### src/rtl/dmem_arbiter_pkg.sv
`default_nettype none
// +----------------------------------------------------------------------+
// | dmem_arbiter_pkg : port ids and FSM encoding for the dmem arbiter    |
// | Rev 1.0                                                              |
// +----------------------------------------------------------------------+
package dmem_arbiter_pkg;

   localparam logic ARB_P0 = 1'b0;
   localparam logic ARB_P1 = 1'b1;

   typedef enum logic [0:0] {
      ARB_IDLE   = 1'b0,
      ARB_LOCKED = 1'b1
   } arb_state_e;

   // Winner id from a one-hot (or empty) grant vector.
   function automatic logic grant_id(input logic [1:0] gnt);
      return gnt[1] ? ARB_P1 : ARB_P0;
   endfunction

endpackage
`default_nettype wire

### src/rtl/dmem_arbiter_rr_pick2.sv
`default_nettype none
// +----------------------------------------------------------------------+
// | rr_pick2 : combinational two-way round-robin picker                  |
// | Rev 1.0                                                              |
// +----------------------------------------------------------------------+
module rr_pick2
   import dmem_arbiter_pkg::*;
(
   input  logic [1:0] req,
   input  logic       last,
   output logic [1:0] gnt
);

   // On a tie the port that was not granted last wins.
   assign gnt[0] = req[0] & (~req[1] | (last == ARB_P1));
   assign gnt[1] = req[1] & (~req[0] | (last == ARB_P0));

endmodule
`default_nettype wire

### src/rtl/dmem_arbiter.sv
`default_nettype none
// +----------------------------------------------------------------------+
// | dmem_arbiter : shares the data-memory port between the core (P0) and |
// | the debug/loader master (P1); round-robin with a P1 burst lock.      |
// | Rev 1.0                                                              |
// +----------------------------------------------------------------------+
module dmem_arbiter
   import dmem_arbiter_pkg::*;
#(
   parameter int AW = 32,
   parameter int DW = 32
) (
   input  logic          clk,
   input  logic          rstn,

   input  logic          r0_req,
   input  logic          r0_we,
   input  logic [AW-1:0] r0_addr,
   input  logic [DW-1:0] r0_wdata,
   output logic          r0_gnt,
   output logic          r0_rvalid,
   output logic [DW-1:0] r0_rdata,

   input  logic          r1_req,
   input  logic          r1_we,
   input  logic [AW-1:0] r1_addr,
   input  logic [DW-1:0] r1_wdata,
   input  logic          r1_lock,
   output logic          r1_gnt,
   output logic          r1_rvalid,
   output logic [DW-1:0] r1_rdata,

   output logic          cpu_stall,

   output logic          m_re,
   output logic          m_we,
   output logic [AW-1:0] m_addr,
   output logic [DW-1:0] m_wdata,
   input  logic [DW-1:0] m_rdata
);

   arb_state_e    r_state;
   arb_state_e    w_state_nxt;
   logic          r_last;
   logic          r_rd_pend;
   logic          r_rd_tag;

   logic          w_lock_hold;
   logic [1:0]    w_req;
   logic [1:0]    w_gnt;
   logic          w_any;
   logic          w_win;
   logic          w_win_we;
   logic [AW-1:0] w_win_addr;
   logic [DW-1:0] w_win_wdata;

   // ---------------------------------------------------------------
   // Arbitration
   // ---------------------------------------------------------------
   rr_pick2 u_pick (
      .req  (w_req),
      .last (r_last),
      .gnt  (w_gnt)
   );

   assign w_req       = {r1_req, r0_req & ~w_lock_hold};
   assign w_any       = |w_gnt;
   assign w_win       = grant_id(w_gnt);
   assign w_win_we    = (w_win == ARB_P1) ? r1_we    : r0_we;
   assign w_win_addr  = (w_win == ARB_P1) ? r1_addr  : r0_addr;
   assign w_win_wdata = (w_win == ARB_P1) ? r1_wdata : r0_wdata;

   assign r0_gnt    = w_gnt[0];
   assign r1_gnt    = w_gnt[1];
   assign cpu_stall = r0_req & ~w_gnt[0];

   // Memory side is forced to zero with no grant so nothing undefined leaks out.
   assign m_re    = w_any & ~w_win_we;
   assign m_we    = w_any &  w_win_we;
   assign m_addr  = w_any ? w_win_addr  : '0;
   assign m_wdata = w_any ? w_win_wdata : '0;

   // ---------------------------------------------------------------
   // Lock FSM
   // ---------------------------------------------------------------
   always_ff @(posedge clk or negedge rstn) begin
      if (!rstn) begin
         r_state <= ARB_IDLE;
      end else begin
         r_state <= w_state_nxt;
      end
   end

   // A dropped lock releases port 0 in the very same cycle.
   always_comb begin
      w_state_nxt = r_state;
      w_lock_hold = 1'b0;
      case (r_state)
         ARB_IDLE: begin
            if (w_gnt[1] && r1_lock) begin
               w_state_nxt = ARB_LOCKED;
            end
         end
         ARB_LOCKED: begin
            w_lock_hold = r1_lock;
            if (!r1_lock) begin
               w_state_nxt = ARB_IDLE;
            end
         end
         default: begin
            w_state_nxt = ARB_IDLE;
         end
      endcase
   end

   // ---------------------------------------------------------------
   // Round-robin history and read-return tag
   // ---------------------------------------------------------------
   always_ff @(posedge clk or negedge rstn) begin
      if (!rstn) begin
         r_last    <= ARB_P1;
         r_rd_pend <= 1'b0;
         r_rd_tag  <= ARB_P0;
      end else begin
         if (w_any) begin
            r_last <= w_win;
         end
         r_rd_pend <= w_any & ~w_win_we;
         r_rd_tag  <= w_win;
      end
   end

   assign r0_rvalid = r_rd_pend & (r_rd_tag == ARB_P0);
   assign r1_rvalid = r_rd_pend & (r_rd_tag == ARB_P1);
   assign r0_rdata  = r0_rvalid ? m_rdata : '0;
   assign r1_rdata  = r1_rvalid ? m_rdata : '0;

   // ---------------------------------------------------------------
   // Protocol checks
   // ---------------------------------------------------------------
   a_gnt_onehot : assert property (@(posedge clk) disable iff (!rstn)
      !(r0_gnt && r1_gnt));

   a_r0_no_withdraw : assert property (@(posedge clk) disable iff (!rstn)
      (r0_req && !r0_gnt) |=> r0_req);

   a_r1_no_withdraw : assert property (@(posedge clk) disable iff (!rstn)
      (r1_req && !r1_gnt) |=> r1_req);

endmodule
`default_nettype wire

### config.mk
export PLATFORM = asap7
export DESIGN_NAME = dmem_arbiter
export DESIGN_NICKNAME = d
export VERILOG_FILES = /design/src/rtl/dmem_arbiter_pkg.sv /design/src/rtl/dmem_arbiter_rr_pick2.sv /design/src/rtl/dmem_arbiter.sv
export SDC_FILE = /design/constraint.sdc
export NUM_CORES = 1
export LEC_CHECK = 0
export ABC_AREA = 0
export CAP_MARGIN = 10
export CORE_MARGIN = 2.5
export CORE_UTILIZATION = 35
export CORNER = BC
export DETAILED_ROUTE_END_ITERATION = 10
export DONT_BUFFER_PORTS = 1
export GPL_TIMING_DRIVEN = 0
export SLEW_MARGIN = 20
export SYNTH_ARGS = -nofsm -noshare
export SYNTH_HDL_FRONTEND = slang
export SYNTH_HIERARCHICAL = 1
export SYNTH_MINIMUM_KEEP_SIZE = 0
export SYNTH_SLANG_ARGS = --single-unit
### constraint.sdc
# times in ps, capacitances in fF
create_clock -name clk -period 210 [get_ports clk]
set_clock_uncertainty 5 [all_clocks]
set_input_delay 10.5 -clock clk [delete_from_list [all_inputs] [get_ports clk]]
set_output_delay 10.5 -clock clk [all_outputs]
set_load 5 [all_outputs]
After elaboration in Yosys (flattened, before gate mapping)
Cells that the tools add are included.
{"block": "word_totals", "ff_bits": 4, "input_bits": 167, "out_inout_bits": 135, "word_cells": 36}
{"block": "op_classes", "muxes": 12, "n_bitwise": 18, "reduce_logical": 2}
{"op": "two-way mux 32 bit", "n": 6}
{"op": "bitwise AND 1 bit", "n": 8}
{"op": "inverter 1 bit", "n": 8}
{"op": "two-way mux 1 bit", "n": 5}
{"op": "bitwise OR 1 bit", "n": 2}
{"op": "one-hot mux 1 bit (2 select lines)", "n": 1}
{"op": "OR reduction 2 bit", "n": 1}
{"op": "logical AND 1 bit", "n": 1}

Logic depth before layout (Yosys ltp)
Gate-level depths: netlist of the first run.
{"block": "depth", "depth_word": 10, "mapped_depth": 7}

By module
Netlist of the first run, hierarchy kept.
{"module": "dmem_arbiter", "n_inst": 1, "cells_each": 239, "area_per_inst_um2": 23.445, "seq_area_each_um2": 1.516}
{"module": "rr_pick2", "n_inst": 1, "cells_each": 3, "area_per_inst_um2": 0.277, "seq_area_each_um2": 0.000}

Least setup slack after synthesis of the first run
OpenSTA, ideal clock, no wires.
{"block": "synth_path", "kind": "flip-flop to output port", "start": "register r_state", "end": "output m_wdata[21]", "arrival_ps": 171.9, "required_ps": 194.5, "setup_slack_ps": 22.6, "stages_incl_launch_ff": 7, "n_path_buf": 1, "path_cell_list": "DFFASRHQNx1 -> OA21x2 -> AOI21x1 -> INVx5 -> BUFx6f -> AND3x1 -> AO21x2"}
{"block": "synth_between", "elab_chain_cells": 9, "elab_cells_between_ends": 11, "cone_classes": "mux (4); bitwise (6); reduce/logical (1)"}
{"item": "from (decl)", "line": "dmem_arbiter.sv:42", "text": "arb_state_e r_state;"}
{"item": "from (signal assigned)", "line": "dmem_arbiter.sv:90", "text": "r_state <= w_state_nxt;"}
{"item": "two-way mux 1 bit *", "line": "dmem_arbiter.sv:98", "text": "case (r_state)"}
{"item": "inverter 1 bit *", "line": "dmem_arbiter.sv:66", "text": "assign w_req = {r1_req, r0_req & ~w_lock_hold};"}
{"item": "bitwise AND 1 bit *", "line": "dmem_arbiter.sv:66"}
{"item": "net w_req[0]", "line": "dmem_arbiter.sv:49", "text": "logic [1:0] w_req;"}
{"item": "inverter 1 bit *", "line": "dmem_arbiter_rr_pick2.sv:16", "text": "assign gnt[1] = req[1] & (~req[0] | (last == ARB_P0));"}
{"item": "bitwise OR 1 bit *", "line": "dmem_arbiter_rr_pick2.sv:16"}
{"item": "bitwise AND 1 bit *", "line": "dmem_arbiter_rr_pick2.sv:16"}
{"item": "net r1_gnt", "line": "dmem_arbiter.sv:29", "text": "output logic r1_gnt,"}
{"item": "two-way mux 1 bit", "line": "dmem_arbiter_pkg.sv:18", "text": "return gnt[1] ? ARB_P1 : ARB_P0;"}
{"item": "two-way mux 32 bit", "line": "dmem_arbiter.sv:71", "text": "assign w_win_wdata = (w_win == ARB_P1) ? r1_wdata : r0_wdata;"}
{"item": "two-way mux 32 bit *", "line": "dmem_arbiter.sv:81", "text": "assign m_wdata = w_any ? w_win_wdata : '0;"}
{"item": "to (decl)", "line": "dmem_arbiter.sv:38", "text": "output logic [DW-1:0] m_wdata,"}
The timed path passes the listed nets; every way through them passes the cells marked *.

Final worst setup path of the first run
{"block": "layout_path", "start": "register r_state", "end": "output m_addr[25]"}
{"block": "layout_between", "elab_chain_cells": 9, "elab_cells_between_ends": 11, "cone_classes": "mux (4); bitwise (6); reduce/logical (1)"}
{"item": "two-way mux 1 bit *", "line": "dmem_arbiter.sv:98"}
{"item": "inverter 1 bit *", "line": "dmem_arbiter.sv:66"}
{"item": "bitwise AND 1 bit *", "line": "dmem_arbiter.sv:66"}
{"item": "net w_req[0]", "line": "dmem_arbiter.sv:49"}
{"item": "inverter 1 bit *", "line": "dmem_arbiter_rr_pick2.sv:16"}
{"item": "bitwise OR 1 bit *", "line": "dmem_arbiter_rr_pick2.sv:16"}
{"item": "bitwise AND 1 bit *", "line": "dmem_arbiter_rr_pick2.sv:16"}
{"item": "net r1_gnt", "line": "dmem_arbiter.sv:29"}
{"item": "two-way mux 1 bit", "line": "dmem_arbiter_pkg.sv:18"}
{"item": "two-way mux 32 bit", "line": "dmem_arbiter.sv:70", "text": "assign w_win_addr = (w_win == ARB_P1) ? r1_addr : r0_addr;"}
{"item": "two-way mux 32 bit *", "line": "dmem_arbiter.sv:80", "text": "assign m_addr = w_any ? w_win_addr : '0;"}
{"item": "to (decl)", "line": "dmem_arbiter.sv:37", "text": "output logic [AW-1:0] m_addr,"}
Marked as above.

==> results of run 1 <==
-- path summary, 6_finish.rpt --
check	start	endpoint	slack (ps)	cells past startpoint
max in group asynchronous	rstn	r_last	172	4
max reg2reg	r_state	r_rd_pend	0.8	6
max	r_state	m_addr[25]	-21	6
min reg2reg	r_state	r_state	45	2
min	r1_lock	r_state	4	4
min in group asynchronous	rstn	r_state	10	4
-- layout make-up --
class / instances / area, um2 / area share
buffer: 30 / 3.19 / 0.118
timing repair inverter: 1 / 0.0583 / 0.00216
timing repair buffer: 12 / 0.948 / 0.0351
tie: 4 / 0.175 / 0.00647
sequential: 4 / 1.52 / 0.0561
multi-input combinational: 201 / 18.9 / 0.698
tap: 58 / 1.69 / 0.0626
inverter: 6 / 0.350 / 0.0129
clock buffer: 3 / 0.219 / 0.00809
-- through the flow --
step / util / area (um2) / hold slack, ps / TNS (ps)
floorplan: - / 23.9 / -20.3 / 0
global placement: 0.400 / 25.5 / -18.6 / 0
detailed placement: 0.400 / 25.5 / -18.6 / 0
CTS: 0.423 / 27.0 / 4.31 / -1221
global route: 0.423 / 27.0 / 4.29 / -1693
finish: 0.423 / 27.0 / 4.48 / -1196
-- worst reg2reg max path: stages, from the launching register on --
cell,delay (ps)
DFFASRHQNx1,42
OA21x2,22
AOI21x1,43
INVx5,21
BUFx12f,20
OAI21x1,23
BUFx3,20
-- synth_stat cells (all sizes together) --
library cell  count
AND3             93
OA21              2
NOR2              1
AND2             35
OAI21             1
DFFASRHQN         4
AO22              4
AOI21             2
AO21             62
INV               6
OR3               1
BUF              30
TIEHI             1
-- kinds of logic (layout without fill, tap and decap cells) --
family                 after synthesis  after routing  synth area share
AOI/OAI and AO/OA                   71             71             0.310
buffers and inverters               36             52             0.142
DFF                                  4              4            0.0639
other                                1              4           0.00184
and+or+nand+nor                    130            130             0.482
-- state kept, by name, summed over array words and instances (netlist names) --
| name | flops |
|---|---|
| r_rd_tag | 1 |
| r_last | 1 |
| r_state | 1 |
| r_rd_pend | 1 |
-- layer usage --
metal | wire length [um] | part of all wire
M2 | 316 | 0.22
M3 | 448 | 0.31
M4 | 422 | 0.29
M5 | 250 | 0.17
M6 | 0 | 0
M7 | 0 | 0
-- repair_timing --
action / 4_1_cts / 5_1_grt
endpoints found under the hold margin: 6 / 0
setup endpoints to repair: 66 / 67
gates cloned: 1 / 0
hold buffers: 8 / 0
pin swaps: 3 / 1
resized for setup: 8 / 1
setup buffers: 4 / 0
-- report_power, final --
group,internal (uW),total (uW),switching [uW]
logic,133,375,242
clock network,18.8,30.1,11.3
registers,26.8,28.8,1.98
==> report_table.html, run 1 <==
<table>
<tr><th>Metric</th><th>Value</th></tr>
<tr><th colspan="2">Layout</th></tr>
<tr><td>Fraction of layout cells with a size suffix above 1</td><td>0.582</td></tr>
<tr><td>Area growth from synthesis to layout</td><td>14.0%</td></tr>
<tr><td>Count of inserted antenna diode cells</td><td>0</td></tr>
<tr><td>Top library cells by usage in the layout, fill and taps aside</td><td>AND3x1, AO21x2, AND2x2, BUFx3, BUFx2</td></tr>
<tr><td>Net total in the final layout</td><td>430</td></tr>
<tr><td>Post-Layout Cell Count</td><td>319</td></tr>
<tr><td>Fillers</td><td>367</td></tr>
<tr><td>Commonest non-fill, non-tap cell in the layout</td><td>AND3x1</td></tr>
<tr><th colspan="2">STA</th></tr>
<tr><td>Count of final max-slew check failures</td><td>0</td></tr>
<tr><td>Final setup violating endpoints</td><td>66</td></tr>
<tr><td>Final critical-path setup slack</td><td>-21.1 ps</td></tr>
<tr><td>Final count of hold timing violations</td><td>0</td></tr>
<tr><td>Slew @ Worst Pin</td><td>95.6 ps</td></tr>
<tr><td>Time the worst path needs with I/O delays and setup</td><td>231 ps</td></tr>
<tr><td>Part of the cycle the worst path needs</td><td>1.10</td></tr>
<tr><td>Setup repair after global routing missed its margin</td><td>yes</td></tr>
<tr><td>Relative slew slack</td><td>0.701</td></tr>
<tr><td>Achievable clock frequency</td><td>4.33 GHz</td></tr>
<tr><th colspan="2">Logic synthesis</th></tr>
<tr><td>Summed instance area of the synthesized netlist</td><td>23.7 um2</td></tr>
<tr><td>Avg Synthesized Cell Area</td><td>0.0980 um2</td></tr>
<tr><td>Most area-consuming cells after synthesis</td><td>AND3x1, AO21x2, AND2x2</td></tr>
<tr><td>Cell taking the most area after synthesis</td><td>AND3x1</td></tr>
<tr><td>Post-synth top area share</td><td>0.343</td></tr>
<tr><td>Cell count after synthesis</td><td>242</td></tr>
<tr><td>Syn. warnings</td><td>33</td></tr>
<tr><td>Number of synthesized register bits</td><td>4</td></tr>
<tr><td>Synth cell types</td><td>19</td></tr>
<tr><td>Sequential share of the synthesized area</td><td>0.0639</td></tr>
<tr><th colspan="2">Setup path</th></tr>
<tr><td>Maximum fanout count along the critical path</td><td>10</td></tr>
<tr><td>Sequence of cells on the critical path</td><td>OA21x2 -&gt; AOI21x1 -&gt; INVx5 -&gt; BUFx6f -&gt; AND3x1 -&gt; AO21x2</td></tr>
<tr><td>WP data required</td><td>195 ps</td></tr>
<tr><td>Gate family responsible for the most delay along the worst path</td><td>compound AO/OA/AOI/OAI gates</td></tr>
<tr><td>Crit path buf inv count</td><td>2</td></tr>
<tr><td>Cell type of the slowest stage on the worst timing path</td><td>AOI21x1</td></tr>
<tr><td>Critical setup path kind</td><td>reg2out</td></tr>
<tr><td>Type of origin of the critical path</td><td>register</td></tr>
<tr><td>Data arrival, critical path</td><td>216 ps</td></tr>
<tr><td>Type of destination of the critical path</td><td>primary output</td></tr>
<tr><td>Delay contributed by the slowest stage of the critical path</td><td>43 ps</td></tr>
<tr><th colspan="2">Clock tree</th></tr>
<tr><td>H-tree levels</td><td>1</td></tr>
<tr><td>Clk sink count</td><td>4</td></tr>
<tr><td>Maximum buffer depth of the clock tree</td><td>2</td></tr>
<tr><td>Clock slew at the register clock pins of the worst setup and hold paths</td><td>7 ps</td></tr>
<tr><td>TritonCTS clock tree</td><td>done</td></tr>
<tr><td>Clk root buf</td><td>BUFx2</td></tr>
<tr><td>Total clock buffers created by CTS</td><td>3</td></tr>
<tr><td>Clock latency of the later-clocked register in the worst-skew pair</td><td>25 ps</td></tr>
<tr><th colspan="2">Floorplanning</th></tr>
<tr><td>I/O pin total</td><td>302</td></tr>
<tr><td>Placeable core area</td><td>63.8 um2</td></tr>
<tr><td>Number of placement rows</td><td>29</td></tr>
<tr><td>Die X-Extent</td><td>13.2 um</td></tr>
<tr><td>Total die area</td><td>175 um2</td></tr>
<tr><td>DIE HEIGHT</td><td>13.2 um</td></tr>
<tr><td>Initial cell density of the core</td><td>0.372</td></tr>
<tr><th colspan="2">Detailed routing</th></tr>
<tr><td>Final antenna-violating net count</td><td>0</td></tr>
<tr><td>Via-per-instance ratio</td><td>8.09</td></tr>
<tr><td>Initial detailed-routing violation count</td><td>78</td></tr>
<tr><td>Routed wirelength normalized by instance count</td><td>4.51 um</td></tr>
<tr><td>Number of remaining DRC errors</td><td>0</td></tr>
<tr><td>Number of vias after detailed routing</td><td>2582</td></tr>
<tr><td>Total routed wirelength</td><td>1.44 mm</td></tr>
<tr><td>Number of detailed-route iterations in the first pass</td><td>4</td></tr>
<tr><th colspan="2">Placement</th></tr>
<tr><td>Global placement routability congestion</td><td>0.564</td></tr>
<tr><td>Pre-CTS setup slack</td><td>6.55 ps</td></tr>
<tr><td>Count of input and output buffers</td><td>0</td></tr>
<tr><td>Detail Placement HPWL</td><td>1.33 mm</td></tr>
<tr><td>Cell total after placement</td><td>303</td></tr>
<tr><th colspan="2">Global routing</th></tr>
<tr><td>Remaining Overflow, GRT</td><td>0</td></tr>
<tr><td>Pin count of the biggest net entering global routing</td><td>11</td></tr>
<tr><td>Global-route wire length before repair</td><td>1.93 mm</td></tr>
<tr><td>M3 track utilization from global routing</td><td>0.125</td></tr>
<tr><td>Global-route layer with the greatest usage</td><td>M4</td></tr>
<tr><td>Via count of the first global-routing pass</td><td>2635</td></tr>
<tr><td>Routing usage on M2</td><td>0.118</td></tr>
<tr><td>Overall fraction of global-route tracks in use</td><td>0.0909</td></tr>
<tr><td>GR Layer Usage M4</td><td>0.135</td></tr>
<tr><th colspan="2">Pwr</th></tr>
<tr><td>Power Density</td><td>16000 mW/mm2</td></tr>
<tr><td>Peak supply drop</td><td>1950 uV</td></tr>
<tr><td>Static power due to leakage</td><td>0.0183 uW</td></tr>
<tr><td>Total Power</td><td>434 uW</td></tr>
<tr><th colspan="2">Outcome</th></tr>
<tr><td>Outcome</td><td>finished, violations left</td></tr>
<tr><td>Failing checks</td><td>setup timing</td></tr>
<tr><th colspan="2">Min path</th></tr>
<tr><td>Type of the worst min-delay path</td><td>in2reg</td></tr>
<tr><th colspan="2">Job</th></tr>
<tr><td>Max-cap viol count</td><td>0</td></tr>
</table>
Power figures use the tool's default switching activity.
==> inputs of run 2 (changes only) <==
Settings changed: CORE_UTILIZATION 35 to 45, REMOVE_ABC_BUFFERS set to 1.
==> run 2 against run 1 <==
Compared with the run above:
- the run still ends with setup timing unresolved
- worst hold slack worse by 0.17 ps
- largest power group unchanged
- cell area decreased by 0.54%
- via count increased by 0.66%
==> report_table.html, run 2 (same netlist as run 1, synthesis figures left out) <==
<table>
<tr><th>Metric</th><th>Value</th></tr>
<tr><th colspan="2">Clock tree</th></tr>
<tr><td>Maximum buffer depth of the clock tree</td><td>2</td></tr>
<tr><td>TritonCTS clock tree</td><td>done</td></tr>
<tr><td>Total clock buffers created by CTS</td><td>3</td></tr>
<tr><td>Clk sink count</td><td>4</td></tr>
<tr><td>Clock latency of the later-clocked register in the worst-skew pair</td><td>25 ps</td></tr>
<tr><td>H-tree levels</td><td>1</td></tr>
<tr><td>Clock slew at the register clock pins of the worst setup and hold paths</td><td>7 ps</td></tr>
<tr><td>Clk root buf</td><td>BUFx2</td></tr>
<tr><th colspan="2">Min path</th></tr>
<tr><td>Startpoint of the worst hold path</td><td>r1_lock</td></tr>
<tr><td>Type of the worst min-delay path</td><td>in2reg</td></tr>
<tr><td>Number of cells traversed by the worst hold path</td><td>4</td></tr>
<tr><th colspan="2">Pwr</th></tr>
<tr><td>Sequential cell fraction of total power</td><td>0.069</td></tr>
<tr><td>Clock network fraction of design power</td><td>0.070</td></tr>
<tr><td>Internal</td><td>172 uW</td></tr>
<tr><td>Power Density</td><td>16200 mW/mm2</td></tr>
<tr><td>Total Power</td><td>435 uW</td></tr>
<tr><td>Sw power</td><td>262 uW</td></tr>
<tr><td>Switching power as a share of total power</td><td>0.603</td></tr>
<tr><td>Peak supply drop</td><td>2440 uV</td></tr>
<tr><td>Relative contribution of combinational cells to total power</td><td>0.861</td></tr>
<tr><td>Static power due to leakage</td><td>0.0182 uW</td></tr>
<tr><th colspan="2">Setup path</th></tr>
<tr><td>WP data required</td><td>195 ps</td></tr>
<tr><td>Maximum fanout count along the critical path</td><td>16</td></tr>
<tr><td>Start of the worst register-to-register path</td><td>r_state</td></tr>
<tr><td>Launching instance or port of the critical path</td><td>r_state</td></tr>
<tr><td>Data arrival, critical path</td><td>201 ps</td></tr>
<tr><td>Type of destination of the critical path</td><td>primary output</td></tr>
<tr><td>Critical setup path kind</td><td>reg2out</td></tr>
<tr><td>Type of origin of the critical path</td><td>register</td></tr>
<tr><td>Logic depth of the worst register-to-register path</td><td>6</td></tr>
<tr><th colspan="2">Detailed routing</th></tr>
<tr><td>Number of detailed-route iterations in the first pass</td><td>4</td></tr>
<tr><td>Number of vias after detailed routing</td><td>2599</td></tr>
<tr><td>Initial detailed-routing violation count</td><td>91</td></tr>
<tr><td>Routed wirelength normalized by instance count</td><td>4.87 um</td></tr>
<tr><td>Final antenna-violating net count</td><td>0</td></tr>
<tr><td>Total routed wirelength</td><td>1.47 mm</td></tr>
<tr><td>Number of remaining DRC errors</td><td>0</td></tr>
<tr><td>Via-per-instance ratio</td><td>8.61</td></tr>
<tr><th colspan="2">Placement</th></tr>
<tr><td>Cell total after placement</td><td>270</td></tr>
<tr><td>Detail Placement HPWL</td><td>1.25 mm</td></tr>
<tr><td>Count of input and output buffers</td><td>0</td></tr>
<tr><td>Global placement routability congestion</td><td>0.594</td></tr>
<tr><th colspan="2">Outcome</th></tr>
<tr><td>Outcome</td><td>finished, violations left</td></tr>
<tr><td>Failing checks</td><td>setup timing</td></tr>
<tr><th colspan="2">Floorplanning</th></tr>
<tr><td>Placeable core area</td><td>50.4 um2</td></tr>
<tr><td>Initial cell density of the core</td><td>0.471</td></tr>
<tr><td>Total die area</td><td>150 um2</td></tr>
<tr><td>Die X-Extent</td><td>12.3 um</td></tr>
<tr><td>I/O pin total</td><td>302</td></tr>
<tr><td>Number of placement rows</td><td>26</td></tr>
<tr><td>DIE HEIGHT</td><td>12.3 um</td></tr>
<tr><th colspan="2">Global routing</th></tr>
<tr><td>Overall fraction of global-route tracks in use</td><td>0.108</td></tr>
<tr><td>Via count of the first global-routing pass</td><td>2618</td></tr>
<tr><td>Remaining Overflow, GRT</td><td>0</td></tr>
<tr><td>Pin count of the biggest net entering global routing</td><td>34</td></tr>
<tr><td>Global-route wire length before repair</td><td>1.91 mm</td></tr>
<tr><th colspan="2">STA</th></tr>
<tr><td>Time the worst path needs with I/O delays and setup</td><td>216 ps</td></tr>
<tr><td>Final critical-path setup slack</td><td>-6.14 ps</td></tr>
<tr><td>Post-Route Setup TNS</td><td>-231 ps</td></tr>
<tr><td>Relative slew slack</td><td>0.735</td></tr>
<tr><td>Slew @ Worst Pin</td><td>84.8 ps</td></tr>
<tr><td>Final count of hold timing violations</td><td>0</td></tr>
<tr><td>Setup repair after global routing missed its margin</td><td>yes</td></tr>
<tr><td>Count of final max-slew check failures</td><td>0</td></tr>
<tr><td>Part of the cycle the worst path needs</td><td>1.03</td></tr>
<tr><td>Final setup violating endpoints</td><td>66</td></tr>
<tr><td>Achievable clock frequency</td><td>4.63 GHz</td></tr>
<tr><th colspan="2">Layout</th></tr>
<tr><td>Post-Layout Cell Count</td><td>302</td></tr>
<tr><td>Count of inserted antenna diode cells</td><td>0</td></tr>
<tr><td>Top library cells by usage in the layout, fill and taps aside</td><td>AND3x1, AO21x2, AND2x2, BUFx3, BUFx2</td></tr>
<tr><td>Fillers</td><td>283</td></tr>
<tr><td>Area growth from synthesis to layout</td><td>13.3%</td></tr>
<tr><td>Net total in the final layout</td><td>419</td></tr>
<tr><td>Fraction of layout cells with a size suffix above 1</td><td>0.560</td></tr>
<tr><td>Commonest non-fill, non-tap cell in the layout</td><td>AND3x1</td></tr>
<tr><th colspan="2">Job</th></tr>
<tr><td>Max-cap viol count</td><td>0</td></tr>
</table>
## run 2: worst max-delay path, stage by stage, from the launching register on
cell,delay (ps)
DFFASRHQNx1,42
OA21x2,25
AOI21x1,13
BUFx12,20
BUFx16f,19
CKINVDCx16,8
AND2x4,17
AO22x2,26
## run 2: worst paths after layout
check                        endpoint  slack (ps)
max reg2reg                 r_rd_pend           4
max in group asynchronous      r_last         172
min in group asynchronous   r_rd_pend           9
min                           r_state           4
max                        m_addr[31]          -6
min reg2reg                   r_state          45
## run 2: area by class of cell
cell class | instances | area (um2) | share of cell area
clock buffers | 3 | 0.219 | 0.00813
inverters | 6 | 0.685 | 0.0255
multi-input cells | 204 | 19.2 | 0.715
flip-flops and latches | 4 | 1.52 | 0.0564
well taps | 52 | 1.52 | 0.0564
tie cells | 4 | 0.175 | 0.00651
repair buffers | 26 | 2.81 | 0.105
repair inverters | 3 | 0.729 | 0.0271
## run 2: repair_timing
item                                    in CTS  in global routing
pin swaps                                   19                  5
endpoints found under the setup margin     102                 67
gates cloned                                 6                  2
hold endpoints to repair                     6                  0
hold buffers                                 8                  0
gates resized for setup                     24                  5
setup buffers                               11                  2
## run 2: layer usage
metal / wire (um) / GRT usage
M2: 297 / 0.128
M3: 452 / 0.148
M4: 474 / 0.187
M5: 246 / 0.101
M6: 0 / 0
M7: 0 / 0
## run 2: stage by stage
| stage | worst slack (ps) | hold slack (ps) | instance area (um2) | util |
|---|---|---|---|---|
| 2_1_floorplan | -138 | -20.3 | 20.8 | - |
| 3_3_place_gp | -182 | -18.5 | 22.4 | 0.443 |
| 3_5_place_dp | -53.9 | -18.3 | 23.0 | 0.457 |
| 4_1_cts | -6.08 | 3.63 | 26.2 | 0.519 |
| 5_1_grt | -13.2 | 5.74 | 26.9 | 0.533 |
| 6_report | -6.14 | 4.31 | 26.9 | 0.533 |
## run 2: power by group through the flow
stage	clock network, uW	registers, uW	logic, uW
finish	30.2	30.2	374
global route	32.5	30.5	386
CTS	30.6	30.3	369
detailed placement	0	36.0	331
global placement	0	36.0	328
floorplan	0	35.1	298
